--- src/rtl/neuron_param_tx.sv ---
// neuron_param_tx: nibble-serial transmitter for the neuron parameter-load interface.
// Sends Vreset, VT, Ibias and C (in that order) as arm, hi/lo nibble pairs with latch gaps,
// then a release period with load_mode low. All outputs are registered.
// Optional build macro NEURON_PARAM_TX_DOUBLE_SEND_EN: each request sends the frame twice.
module neuron_param_tx #(
  parameter int unsigned GAP_CYCLES     = 1,
  parameter int unsigned RELEASE_CYCLES = 2
) (
  input  logic       clk,
  input  logic       reset,
  input  logic       start,
  input  logic [7:0] p_vreset,
  input  logic [7:0] p_vt,
  input  logic [7:0] p_ibias,
  input  logic [7:0] p_c,
  output logic       busy,
  output logic       done,
  output logic       load_mode,
  output logic       load_enable,
  output logic [3:0] nibble_out
);

  typedef enum logic [2:0] {
    StIdle,
    StArm,
    StHi,
    StLo,
    StGap,
    StRelease
  } state_e;

  localparam logic [3:0] GapLast = 4'(GAP_CYCLES - 1);
  localparam logic [3:0] RelLast = 4'(RELEASE_CYCLES - 1);

  state_e      state_q, state_d;
  logic [1:0]  idx_q, idx_d;
  logic [3:0]  cnt_q, cnt_d;
  logic [31:0] data_q, data_d;
  logic        done_d, busy_d, mode_d, en_d;
  logic [3:0]  nib_d;
  logic [7:0]  cur_byte;
`ifdef NEURON_PARAM_TX_DOUBLE_SEND_EN
  logic        pass_q, pass_d;
`endif

  // State, counters, holding register and registered outputs
  always_ff @(posedge clk or posedge reset) begin
    if (reset) begin
      state_q     <= StIdle;
      idx_q       <= 2'd0;
      cnt_q       <= 4'd0;
      data_q      <= 32'd0;
      busy        <= 1'b0;
      done        <= 1'b0;
      load_mode   <= 1'b0;
      load_enable <= 1'b0;
      nibble_out  <= 4'd0;
`ifdef NEURON_PARAM_TX_DOUBLE_SEND_EN
      pass_q      <= 1'b0;
`endif
    end else begin
      state_q     <= state_d;
      idx_q       <= idx_d;
      cnt_q       <= cnt_d;
      data_q      <= data_d;
      busy        <= busy_d;
      done        <= done_d;
      load_mode   <= mode_d;
      load_enable <= en_d;
      nibble_out  <= nib_d;
`ifdef NEURON_PARAM_TX_DOUBLE_SEND_EN
      pass_q      <= pass_d;
`endif
    end
  end

  // Next-state logic; outputs are decoded from the next state so they register with it
  always_comb begin
    state_d = state_q;
    idx_d   = idx_q;
    cnt_d   = cnt_q;
    data_d  = data_q;
    done_d  = 1'b0;
`ifdef NEURON_PARAM_TX_DOUBLE_SEND_EN
    pass_d  = pass_q;
`endif

    case (state_q)
      StIdle: begin
        if (start) begin
          state_d = StArm;
          idx_d   = 2'd0;
          data_d  = {p_vreset, p_vt, p_ibias, p_c};
`ifdef NEURON_PARAM_TX_DOUBLE_SEND_EN
          pass_d  = 1'b0;
`endif
        end
      end
      StArm: state_d = StHi;
      StHi:  state_d = StLo;
      StLo: begin
        state_d = StGap;
        cnt_d   = 4'd0;
      end
      StGap: begin
        if (cnt_q == GapLast) begin
          cnt_d = 4'd0;
          if (idx_q == 2'd3) begin
            state_d = StRelease;
          end else begin
            state_d = StHi;
            idx_d   = idx_q + 2'd1;
          end
        end else begin
          cnt_d = cnt_q + 4'd1;
        end
      end
      StRelease: begin
        if (cnt_q == RelLast) begin
          cnt_d = 4'd0;
`ifdef NEURON_PARAM_TX_DOUBLE_SEND_EN
          // Second pass reuses the latched bytes; done only after it
          if (!pass_q) begin
            state_d = StArm;
            idx_d   = 2'd0;
            pass_d  = 1'b1;
          end else begin
            state_d = StIdle;
            done_d  = 1'b1;
          end
`else
          state_d = StIdle;
          done_d  = 1'b1;
`endif
        end else begin
          cnt_d = cnt_q + 4'd1;
        end
      end
      default: state_d = StIdle;
    endcase

    case (idx_d)
      2'd0:    cur_byte = data_d[31:24];
      2'd1:    cur_byte = data_d[23:16];
      2'd2:    cur_byte = data_d[15:8];
      default: cur_byte = data_d[7:0];
    endcase

    busy_d = (state_d != StIdle);
    mode_d = 1'b0;
    en_d   = 1'b0;
    nib_d  = 4'd0;
    case (state_d)
      StArm: begin
        mode_d = 1'b1;
        en_d   = 1'b1;
      end
      StHi: begin
        mode_d = 1'b1;
        en_d   = 1'b1;
        nib_d  = cur_byte[7:4];
      end
      StLo: begin
        mode_d = 1'b1;
        en_d   = 1'b1;
        nib_d  = cur_byte[3:0];
      end
      StGap:   mode_d = 1'b1;
      default: mode_d = 1'b0;
    endcase
  end

endmodule

--- config.mk ---
export PLATFORM = ihp-sg13g2
export DESIGN_NAME = neuron_param_tx
export DESIGN_NICKNAME = d
export VERILOG_FILES = /design/src/rtl/neuron_param_tx.sv
export SDC_FILE = /design/constraint.sdc
export NUM_CORES = 1
export LEC_CHECK = 0
export ABC_AREA = 1
export ABC_CLOCK_PERIOD_IN_PS = 1500
export BUFFER_PORTS_ARGS = -buffer_cell sg13g2_buf_4
export CAP_MARGIN = 20
export CORE_UTILIZATION = 25
export CTS_CLUSTER_SIZE = 6
export DETAILED_ROUTE_END_ITERATION = 8
export PLACE_DENSITY_LB_ADDON = 0.08
export SYNTH_ARGS = -nofsm -noshare
export SYNTH_HDL_FRONTEND = slang
export SYNTH_SLANG_ARGS = --single-unit
--- constraint.sdc ---
create_clock -name clk -period 1.5 [get_ports clk]
set_input_delay 0.225 -clock clk [delete_from_list [all_inputs] [get_ports clk]]
set_output_delay 0.225 -clock clk [all_outputs]
set_load 0.01 [all_outputs]
# == Word-level counts from Yosys, hierarchy flattened ==
# Index checks and enable logic that the tools add are counted.
# classes
reduce_logical,7
mux,20
addsub,2
n_eq_ne,13
# ops
op,n
two-way mux 32 bit,2
one-hot mux 8 bit (3 select lines),1
one-hot mux 3 bit (6 select lines),1
"equality test 3 x 2 -> 1 bit, second input constant",4
two-way mux 3 bit,4
one-hot mux 4 bit (3 select lines),1
"equality test 3 bit, second input constant",3
two-way mux 4 bit,2
one-hot mux 4 bit (2 select lines),1
"equality test 3 x 1 -> 1 bit, second input constant",2
two-way mux 2 bit,3
nonzero test 3 bit,2
"adder 4 x 1 -> 4 bit, second input constant",1
"equality test 2 bit, second input constant",2
"equality test 4 x 1 -> 1 bit, second input constant",1
logical NOT 4 bit,1
two-way mux 1 bit,4
one-hot mux 2 bit (2 select lines),1
OR reduction 4 bit,1
logical NOT 3 bit,1
OR reduction 3 bit,1
"adder 2 x 1 -> 2 bit, second input constant",1
"equality test 2 x 1 -> 1 bit, second input constant",1
logical NOT 2 bit,1
# totals
wordCells,51
reg_bits,49
output_inout_bits,8
inputBits,35

# == Logic depth before layout (Yosys ltp) ==
# Gate-level depths: netlist of run 1.
# depth
depth_word,7
ltp_mapped,12
depth_no_buf,12

# == Worst setup path after synthesis of run 1 ==
# Ideal clock, no wire load.
# synth_path
path_type,flip-flop to flip-flop
startpoint,register state_q[0]
endpoint,register nibble_out[1]
path_slack_ns,0.393
path_buffers,2
setup_ns,0.117
period_less_slack_ns,1.107
stages_incl_launch_ff,13
required_time_ns,1.383
t_arrival_ns,0.991
cell_sequence,dfrbpq_1 > nor2_2 > nand2_1 > buf_4 > nand2_2 > nor2b_2 > buf_8 > nand2_2 > nor2b_1 > nor2_1 > nand2_1 > nand2_1 > nand2_1
# synth_between
elab_chain_len,5
word_cells_on_any_way,19
classes_between,eq/ne (9); mux (8); reduce/logical (2)
# synth_lines
item,line,rtl
start: declaration,35,"state_e state_q, state_d;"
start signal: assignment,49,state_q <= StIdle;
start signal: assignment,62,state_q <= state_d;
equality test 3 bit or logical NOT 3 bit (tied branches),88,case (state_q)
one-hot mux 2 bit (2 select lines),88,
equality test 2 bit (tied with other cells),142,case (idx_d)
one-hot mux 8 bit (3 select lines),142,
one-hot mux 4 bit (2 select lines) (*),153,case (state_d)
via nib_d[1],40,logic [3:0] nib_d;
end signal: assignment,70,nibble_out <= nib_d;
end: declaration,20,output logic [3:0] nibble_out
# Mark *: on every way through the listed nets, which the timed path passes. The rest lies on a longest branch.
# A chain may end at the register's enable or synchronous reset.

# == Worst setup path in the final report of run 1 ==
# layout_path
startpoint,register state_q[0]
endpoint,register nibble_out[0]
# The elaborated chain is that of the path after synthesis.

==> results of run 1 <==
-- flip-flops by register name (all words and copies together) (netlist names) --
signal	cells
state_q	3
done	1
cnt_q	4
idx_q	2
load_mode	1
load_enable	1
busy	1
data_q	32
nibble_out	4
-- through the flow --
| stage | cells | power [mW] | hold slack [ps] |
|---|---|---|---|
| 3_3_place_gp | 330 | 4.496 | 292.9 |
| 2_1_floorplan | 274 | 3.975 | 271.1 |
| 4_1_cts | 346 | 5.047 | 170.6 |
| 6_report | 348 | 4.983 | 188.1 |
| 3_5_place_dp | 330 | 4.481 | 298.9 |
| 5_1_grt | 348 | 5.350 | 156.9 |
-- worst max-delay path: cells and delay by family (launching register included) --
kind,cells,cell delay (ps)
flops,1,230
buf+inv,3,280
simple gates,10,670
-- synthesized netlist by cell type, drive strengths merged --
| master | number | area, µm² |
|---|---|---|
| o21ai | 27 | 244.9 |
| nor2b | 19 | 176.0 |
| dfrbpq | 49 | 2400 |
| nand3 | 6 | 54.43 |
| nand3b | 1 | 12.70 |
| nor3 | 18 | 228.6 |
| nand2 | 49 | 381.0 |
| buf | 8 | 112.5 |
| nor2 | 26 | 203.2 |
| nand2b | 17 | 154.2 |
| inv | 37 | 203.2 |
| mux2 | 12 | 217.7 |
| a21oi | 5 | 45.36 |
-- timing repair --
action                                  CTS  global route
setup buffers                             0             2
gates resized for setup                   0             7
hold buffers                              0             0
hold endpoints to repair                  0             0
endpoints found under the setup margin    0             4
-- layer usage --
layer,vias up,wire length [µm],part of all wire [%]
Metal3,8,4367,49
Metal1,1041,-,-
Metal5,-,0,0
Metal2,797,4540,51
Metal4,0,49,0.55
-- cell type report --
class                   instances  area share [%]
clock buffers                   9           2.449
inverters                      37           3.810
multi-input cells             180           32.35
repair buffers                 66           15.61
clock inverters                 7          0.7143
flip-flops and latches         49           45.07
-- path summary, 6_finish.rpt --
| check | to | cells after the start | start | slack, ps |
|---|---|---|---|---|
| max in group asynchronous | data_q[14] | 4 | reset | 790 |
| worst max-delay path | nibble_out[0] | 13 | state_q[0] | 190 |
| worst min-delay path | data_q[12] | 2 | p_ibias[4] | 190 |
| worst max register to register | nibble_out[0] | 13 | state_q[0] | 190 |
| worst min register to register | data_q[28] | 2 | data_q[28] | 310 |
| min in group asynchronous | load_enable | 2 | reset | 340 |
-- power groups by stage --
stage / registers, mW / clock network [mW] / logic, mW
floorplan: 2.69 / 0 / 1.28
global placement: 2.72 / 0 / 1.78
detailed placement: 2.72 / 0 / 1.76
CTS: 2.69 / 0.581 / 1.78
global route: 2.73 / 0.621 / 2.00
finish: 2.69 / 0.548 / 1.75
-- logic make-up (layout without fill, tap and decap cells) --
kind of cell           Yosys count  after routing  share of synthesized area (%)
multiplexers                    12             12                          4.910
flip-flops                      49             49                          54.13
AND/OR/NAND/NOR                136            136                          27.29
buffers and inverters           45            119                          7.119
AO/OA/AOI/OAI                   32             32                          6.547
==> results.md, run 1 <==
* CP required at 1620 ps
* N_taps at 0
* Net Switching at 1.385 mW
* Max Freq at 761.4 MHz
* Total gr overflow at 0
* GPL Wtd Cong at 0.4687
* DP Worst Slack at -7.105 ps
* Status: completed
* Sink Count at 49
* Net Sw Frac at 27.80%
* Multi-input gate area at 0.001725 mm²
* Crit path largest cell delay at 230 ps
* Clock Skew at 6.383 ps
* Slew HR at 90.24%
* Fraction of layout cells with a size suffix above 1 at 25.00%
* Port buffer count at between 40 and 50
* Die area at 0.02828 mm²
* Routed wire length at ~9 mm
* FF/Latch Area at 0.002404 mm²
* Vias/cell at 5.305
* Cell repeated most along the worst path: nand2_1
* GR Util Metal2 at 10.64%
* Largest net degree at the start of global routing at 9
* HPWL Detailed at around 7 mm
* Final slew viol count at 0
* GRT Total Usage at 4.563%
* Kind of critical path: reg2reg
* Metal4 usage at 0%
* Antenna viol nets, final at 0
* CP max stage cell: dfrbpq_2
* Total CTS buffers at 9
* Die Y at roughly 170 µm
* Pins over their fanout limit at 0
* Element type at the critical path end: register
* Area after DPL at 0.005135 mm²
* Setup ws final at 186.7 ps
* Top Ports at 43
* Row Count at 34
* Utilization after layout at between 30% and 40%
* Post-layout nets at between 300 and 400
* Area Growth Syn to Fin at 20.29%
* Initial antenna violation count at 0
* Finished Cell Area at about 0.0053 mm²
* Synth Net Count at 309
* Max_cap viols at 0
* Power Density at 934.1 mW/mm²
* TNS Setup at 0 ps
* WL per Instance at roughly 26 µm
* Tightest Pin Transition at between 200 and 250 ps
* H-tree Lvls at 3
* WP data arrival at about 1400 ps
* Commonest non-fill, non-tap cell in the layout: buf_4
* Post-Synthesis Cell Area at 0.004434 mm²
* Worst VDD drop at 6043 µV
* Sequential power share at 54.0%
* Antenna cells at 0
* Clk slew on worst S/H paths at 50 ps
* Maximum buffer depth of the clock tree at 2
* Hold Violations, Final at 0
* Int Power at between 3 and 4 mW
* Register area share after synthesis at 54.13%
* DR vias at about 1,800
* Mapped Cells at approximately 270
* Drt pass-1 iters at 4
* Die Wd at 168.2 µm
* GRT Metal3 Usage at 7.878%
* Global-route wire length before repair at ~14 mm
* Final Critical Period at 1313 ps
* Critical path peak fanout at 8
* Unrepaired setup endpoints after global routing: false
* DRC viols at 0
* Syn Area/Cell at 16.18 µm²
* Seq cells post-synth at 49
* Period utilisation layout at 87.55%
* Drt initial violations at between 50 and 60
* Hold WC Path Type: in2reg
* Initial Utilization at 26.04%
* Startpoint Class: register
* Clk pwr share at 11.0%
* Library cells used by synthesis at 20
* Core Region at 0.01703 mm²
* Fill count at 1,177
* Root Driver: buf_4
* Gr busiest metal: Metal2
* CTS tree: built
* Vias in the first global route at 2,142
* Comb pwr share at 35.0%
* Final-report setup violation count at 0
* Yosys warns at 1
* Clock latency on the worst-skew pair at 240 ps
* CP Cell Sequence: nor2_2 -> nand2_2 -> inv_2 -> nand2_1 -> nand2_1 -> nand2_2 -> buf_4 -> buf_2 -> nor3_2 -> nor2_1 -> nand2_1 -> nand2_1 -> nand2_1
* Commonest non-fill, non-tap cells in the layout: buf_4, dfrbpq_1, inv_1
* Leakage power at around 750 nW
Power figures use the tool's default switching activity.
==> inputs of run 2 (changes only) <==
Settings changed: SETUP_SLACK_MARGIN set to 0.2.
==> run 2 against run 1 <==
Against the previous run: sequential power hardly changed; power grew 6.9%; global-route usage rose by 0.070 points; hold slack about the same; cell count increased by 11%; sequential share of layout area fell by 3.0 points; flip-flop and latch count did not move; combinational power increased by 19%; register-to-register slack gained 60 ps; wire length rose by 5.1%; critical endpoint unchanged; largest cell class unchanged; highest routed layer unchanged.
==> results.md, run 2 (same netlist as run 1, synthesis figures left out) <==
* Drt initial violations at 74 (was 56)
* CP required at 1620 ps (about the same)
* Leakage power at 729.2 nW (was 750.9 nW)
* Kind of critical path: reg2reg (unchanged)
* Max_cap viols at 0 (unchanged)
* Clock Skew at 4.305 ps (was 6.383 ps)
* Max reg flops at 32 (unchanged)
* HP Start: p_ibias[4] (unchanged)
* DR vias at 1,976 (was 1,846)
* Initial antenna violation count at 0 (unchanged)
* Element type at the critical path end: register (unchanged)
* Commonest non-fill, non-tap cells in the layout: buf_4, buf_1, inv_1 (was buf_4, dfrbpq_1, inv_1)
* Antenna cells at 0 (unchanged)
* Status: completed (unchanged)
* Hold EP: data_q[12] (unchanged)
* Worst VDD drop at 10,350 µV (was 6043 µV)
* Area Growth Syn to Fin at 29.46% (was 20.29%)
* Reg-to-Reg Start: cnt_q[2] (was state_q[0])
* CTS tree: built (unchanged)
* Power Density at 928.2 mW/mm² (was 934.1 mW/mm²)
* Total CTS buffers at 9 (unchanged)
* Hold_ws at 188.4 ps (was 188.1 ps)
* Non-filler cells, final at 387 (was 348)
* Total gr overflow at 0 (unchanged)
* GR Util Metal2 at 10.81% (was 10.64%)
* Hold WC Path Type: in2reg (unchanged)
* Clk slew on worst S/H paths at 50 ps (about the same)
* Utilization after layout at 33.72% (was 31.33%)
* Vias/cell at 5.106 (was 5.305)
* DRC viols at 0 (unchanged)
* Global-route wire length before repair at 14.28 mm (was 14.02 mm)
* Final slew viol count at 0 (unchanged)
* Reg2reg end: nibble_out[0] (unchanged)
* Hold Violations, Final at 0 (unchanged)
* Antenna viol nets, final at 0 (unchanged)
* Pins over their fanout limit at 0 (unchanged)
* WP data arrival at 1380 ps (was 1430 ps)
* Final-report setup violation count at 0 (unchanged)
* R2r setup slk at 240 ps (was 190 ps)
* Die Wd at 168.2 µm (unchanged)
* Period utilisation layout at 83.86% (was 87.55%)
* HPWL Detailed at 7.009 mm (unchanged)
* N_taps at 0 (unchanged)
* H-tree Lvls at 3 (unchanged)
* Largest Register: data_q (unchanged)
* Row Count at 34 (unchanged)
* Placed cells at 330 (unchanged)
* Die Y at 168.2 µm (unchanged)
* Biggest regs: data_q (32), cnt_q (4), nibble_out (4) (unchanged)
* Vias in the first global route at 2,184 (was 2,142)
* Final Critical Period at 1258 ps (was 1313 ps)
* Overall power at 5.328 mW (was 4.983 mW)
* Die area at 0.02828 mm² (unchanged)
* Metal4 usage at 0% (unchanged)
* R2R cell count at 13 (unchanged)
* Maximum buffer depth of the clock tree at 2 (unchanged)
* Slew HR at 90.22% (was 90.24%)
* Tightest Pin Transition at 245.2 ps (was 244.8 ps)
* Commonest non-fill, non-tap cell in the layout: buf_4 (unchanged)
* Unrepaired setup endpoints after global routing: true (was false)
* Clock latency on the worst-skew pair at 240 ps (about the same)
* Root Driver: buf_4 (unchanged)
* WL per Instance at 24.34 µm (was 25.74 µm)
* Post-layout nets at 417 (was 378)
* Cts hold-fix bufs at 0 (unchanged)
* Largest net degree at the start of global routing at 9 (unchanged)
* Routed wire length at 9.419 mm (was 8.958 mm)
* Core Region at 0.01703 mm² (unchanged)
* WHS Path Cells at 2 (unchanged)
* GPL Wtd Cong at 0.4687 (unchanged)
* Drt pass-1 iters at 3 (was 4)
* GRT Metal3 Usage at 8.001% (was 7.878%)
* GRT Total Usage at 4.633% (was 4.563%)
* Fraction of layout cells with a size suffix above 1 at 27.91% (was 25.00%)
* Port buffer count at 42 (unchanged)
* Max Freq at 795.0 MHz (was 761.4 MHz)
* Initial Utilization at 26.04% (unchanged)
* Startpoint Class: register (unchanged)
* Sink Count at 49 (unchanged)
* Critical path peak fanout at 8 (unchanged)
* Gr busiest metal: Metal2 (unchanged)
* Top Ports at 43 (unchanged)
* TNS Setup at 0 ps (unchanged)
run 2: cell count changes in the layout (fill, tap and decap cells not counted), sizes merged:
cell,delta
buf,+39
run 2: worst max-delay path, stage by stage, from the launching register on:
cell	delay [ps]
dfrbpq_2	200
nor2_2	90
nand2_2	100
buf_1	90
nor2_2	80
nand2_2	50
nand2_2	50
nand2_2	150
buf_1	110
nor2b_1	50
nor2_1	40
nand2_1	40
nand2_1	50
nand2_1	40
run 2: through the flow:
step / setup slack, ps / area (µm²)
2_1_floorplan: 210.4 / 4434
3_3_place_gp: -11.06 / 5135
3_5_place_dp: -7.105 / 5135
4_1_cts: 200.1 / 5403
5_1_grt: 132.1 / 5741
6_report: 242.1 / 5741
run 2: layout make-up:
cell class | instances | area, µm²
clock buffer | 9 | 130.6
clock inverter | 7 | 38.10
fill | 1168 | 11290
inverter | 37 | 203.2
multi-input combinational | 180 | 1785
sequential | 49 | 2413
timing repair buffer | 105 | 1170
run 2: what timing repair did:
| item | in CTS | in global routing |
|---|---|---|
| resized for setup | 10 | 23 |
| gates cloned | 0 | 0 |
| pin swaps | 4 | 19 |
| setup buffers | 10 | 31 |
| setup endpoints to repair | 4 | 6 |
run 2: routing by layer:
metal / part of all wire (%) / up-vias / wire [µm]
Metal1: - / 1121 / -
Metal2: 52 / 853 / 4906
Metal3: 48 / 2 / 4495
Metal4: 0.18 / 0 / 17
Metal5: 0 / - / 0
run 2: how the worst max path moves through the flow:
stage / startpoint / to / slack (ps) / cells after the start
after global placement: start / nibble_out[3] / -10 / 11
after detailed placement: start / nibble_out[3] / -7 / 11
after CTS: state_q[1] / nibble_out[3] / 200 / 11
after global routing: cnt_q[2] / nibble_out[3] / 130 / 11
after floorplan: reset / busy / 210 / 1
final: cnt_q[2] / nibble_out[0] / 240 / 13
run 2: power breakdown:
group / total (mW) / internal [mW] / switching [mW]
sequential: 2.68 / 2.56 / 0.120
clock: 0.550 / 0.236 / 0.314
combinational: 2.09 / 1.02 / 1.07
==> inputs of run 3 (changes only) <==
Settings changed: ABC_CLOCK_PERIOD_IN_PS 1500 to 1100.
Clock period 1.5 ns to 1.1 ns, I/O delays scaled along.
==> run 3 against run 2 <==
Against the previous run: the flow now finishes with violations (setup timing); non-clock buffer count grew 64; fmax down 0.99%; clock power increased by 40%; wire length grew 6.2%; cell count is 17% higher; clock skew is 2.9 ps higher; worst setup slack got worse by 410 ps; combinational power is 100% higher.
==> results.md, run 3 (same netlist as run 1, synthesis figures left out) <==
* Status: finished, violations left (was completed)
* Failing checks: setup timing
* Antenna viol nets, final at 0 (unchanged)
* Crit path from: cnt_q[3] (was cnt_q[2])
* HPWL Detailed at 7.248 mm (was 7.009 mm)
* Setup ws final at -170.5 ps (was 242.1 ps)
* Vias in the first global route at 2,458 (was 2,184)
* Comb pwr share at 48.8% (was 39.3%)
* Die area at 0.02828 mm² (unchanged)
* Fill count at 1,111 (was 1,168)
* WP data arrival at 1380 ps (about the same)
* Sink Count at 49 (unchanged)
* DRC viols at 0 (unchanged)
* Final Critical Period at 1270 ps (was 1258 ps)
* Total CTS buffers at 9 (unchanged)
* Startpoint Class: register (unchanged)
* Routed wire length at 10.01 mm (was 9.419 mm)
* Clk slew on worst S/H paths at 60 ps (was 50 ps)
* Initial Utilization at 26.04% (unchanged)
* Global-route wire length before repair at 15.71 mm (was 14.28 mm)
* Drt pass-1 iters at 4 (was 3)
* Total gr overflow at 0 (unchanged)
* Max Freq at 787.1 MHz (was 795.0 MHz)
* Final slew viol count at 0 (unchanged)
* Fraction of layout cells with a size suffix above 1 at 36.81% (was 27.91%)
* Clock Skew at 7.224 ps (was 4.305 ps)
* Commonest non-fill, non-tap cell in the layout: buf_1 (was buf_4)
* Row Count at 34 (unchanged)
* Unrepaired setup endpoints after global routing: true (unchanged)
* Finished Cell Area at 0.006851 mm² (was 0.005741 mm²)
* Tightest Pin Transition at 224.4 ps (was 245.2 ps)
* Net Sw Frac at 28.12% (was 28.31%)
* Die Y at 168.2 µm (unchanged)
* Net Switching at 2.414 mW (was 1.508 mW)
* Reg-to-Reg Start: cnt_q[3] (was cnt_q[2])
* Non-filler cells, final at 451 (was 387)
* CP required at 1210 ps (was 1620 ps)
* Period utilisation layout at 115.5% (was 83.86%)
* Drt initial violations at 73 (was 74)
* Power Density at 1253 mW/mm² (was 928.2 mW/mm²)
* Sequential power share at 42.3% (was 50.4%)
* WL per Instance at 22.19 µm (was 24.34 µm)
* Area after DPL at 0.005603 mm² (was 0.005135 mm²)
* Hold Violations, Final at 0 (unchanged)
* Utilization after layout at 40.24% (was 33.72%)
* Final-report setup violation count at 13 (was 0)
* Biggest regs: data_q (32), cnt_q (4), nibble_out (4) (unchanged)
* DR vias at 2,219 (was 1,976)
* Post-layout nets at 481 (was 417)
* Root Driver: buf_4 (unchanged)
* Pins over their fanout limit at 0 (unchanged)
* Worst VDD drop at 17,190 µV (was 10,350 µV)
* Area Growth Syn to Fin at 54.50% (was 29.46%)
* Max reg flops at 32 (unchanged)
* Clock latency on the worst-skew pair at 240 ps (about the same)
* Max_cap viols at 0 (unchanged)
* Vias/cell at 4.920 (was 5.106)
* Hold WC Path Type: in2reg (unchanged)
* Port buffer count at 42 (unchanged)
* Die Wd at 168.2 µm (unchanged)
* DP Worst Slack at -215.1 ps (was -7.105 ps)
* Commonest non-fill, non-tap cells in the layout: buf_1, buf_4, dfrbpq_1 (was buf_4, buf_1, inv_1)
* Initial antenna violation count at 0 (unchanged)
* Largest Register: data_q (unchanged)
* Largest net degree at the start of global routing at 9 (unchanged)
* Slew HR at 91.05% (was 90.22%)
* CTS tree: built (unchanged)
* Element type at the critical path end: register (unchanged)
* Antenna cells at 0 (unchanged)
* Kind of critical path: reg2reg (unchanged)
* Int Power at 6.171 mW (was 3.819 mW)
* Leakage power at 679.7 nW (was 729.2 nW)
* HP Start: p_ibias[6] (was p_ibias[4])
* Top Ports at 43 (unchanged)
* Cts hold-fix bufs at 0 (unchanged)
* Maximum buffer depth of the clock tree at 2 (unchanged)
* Core Region at 0.01703 mm² (unchanged)
* GRT Total Usage at 5.018% (was 4.633%)
* Critical path peak fanout at 3 (was 8)
* H-tree Lvls at 3 (unchanged)
* Placed cells at 387 (was 330)
* GPL Wtd Cong at 0.4696 (was 0.4687)
* N_taps at 0 (unchanged)
* Clk pwr share at 9.0% (was 10.3%)
run 3: changes by cell type in the layout (fill, tap and decap cells not counted), moves of 4 or more:
cell / before / now
nor2b_2: 2 / 12
nand2_1: 36 / 29
inv_1: 43 / 39
nand2_2: 13 / 20
buf_1: 49 / 87
buf_16: 0 / 5
nor2_1: 20 / 12
buf_8: 5 / 24
nor2b_1: 17 / 7
nor2_2: 6 / 14
run 3: final cells by class:
type                            count  area [µm²]  area share, %
Multi-Input combinational cell    180        1914          27.94
Clock inverter                      7       38.10         0.5561
Inverter                           37       221.4          3.231
Sequential cell                    49        2408          35.14
Clock buffer                        9       130.6          1.907
Timing Repair Buffer              169        2139          31.22
run 3: final timing paths:
kind,to,depth (start not counted),slack [ps]
worst min-delay path,data_q[14],3,120
max in group asynchronous,data_q[5],4,580
worst max-delay path,done,13,-170
min in group asynchronous,cnt_q[3],2,190
worst max register to register,done,13,-170
worst min register to register,data_q[15],2,300
run 3: layer usage:
metal | wire length [µm] | share of wire (%) | track usage [%] | vias to the layer above
Metal1 | - | - | - | 1251
Metal2 | 5550 | 55 | 12.48 | 951
Metal3 | 4411 | 44 | 8.075 | 17
Metal4 | 45 | 0.45 | 0 | 0
Metal5 | 0 | 0 | 0 | -
run 3: what timing repair did:
item / in CTS / in global routing
cloned: 0 / 0
setup endpoints to repair: 48 / 43
setup buffers: 36 / 12
pin swaps: 25 / 33
resized for setup: 57 / 49
run 3: metrics by stage:
step	power, mW	TNS, ps	hold slack, ps
floorplan	5.435	0	271.1
global placement	6.567	-762.3	290.8
detailed placement	6.543	-842.7	293.5
CTS	8.120	-871.9	111.3
global route	9.179	-2518	100.6
finish	8.586	-1308	116.5
run 3: worst max-delay path: stages, from the launching register on:
cell and delay (ps):
dfrbpq_1 190, nor2_2 90, buf_1 90, buf_1 70, buf_1 60, buf_1 70
buf_1 60, buf_1 60, nand3_1 100, buf_1 90, buf_1 60, buf_1 60
buf_1 70, nor3_2 80
run 3: power groups by stage:
| stage | clock (mW) | sequential, mW | combinational [mW] |
|---|---|---|---|
| global placement | 0 | 3.68 | 2.89 |
| CTS | 0.816 | 3.63 | 3.67 |
| finish | 0.772 | 3.63 | 4.19 |
| global route | 0.882 | 3.67 | 4.63 |
| detailed placement | 0 | 3.67 | 2.87 |
| floorplan | 0 | 3.68 | 1.76 |
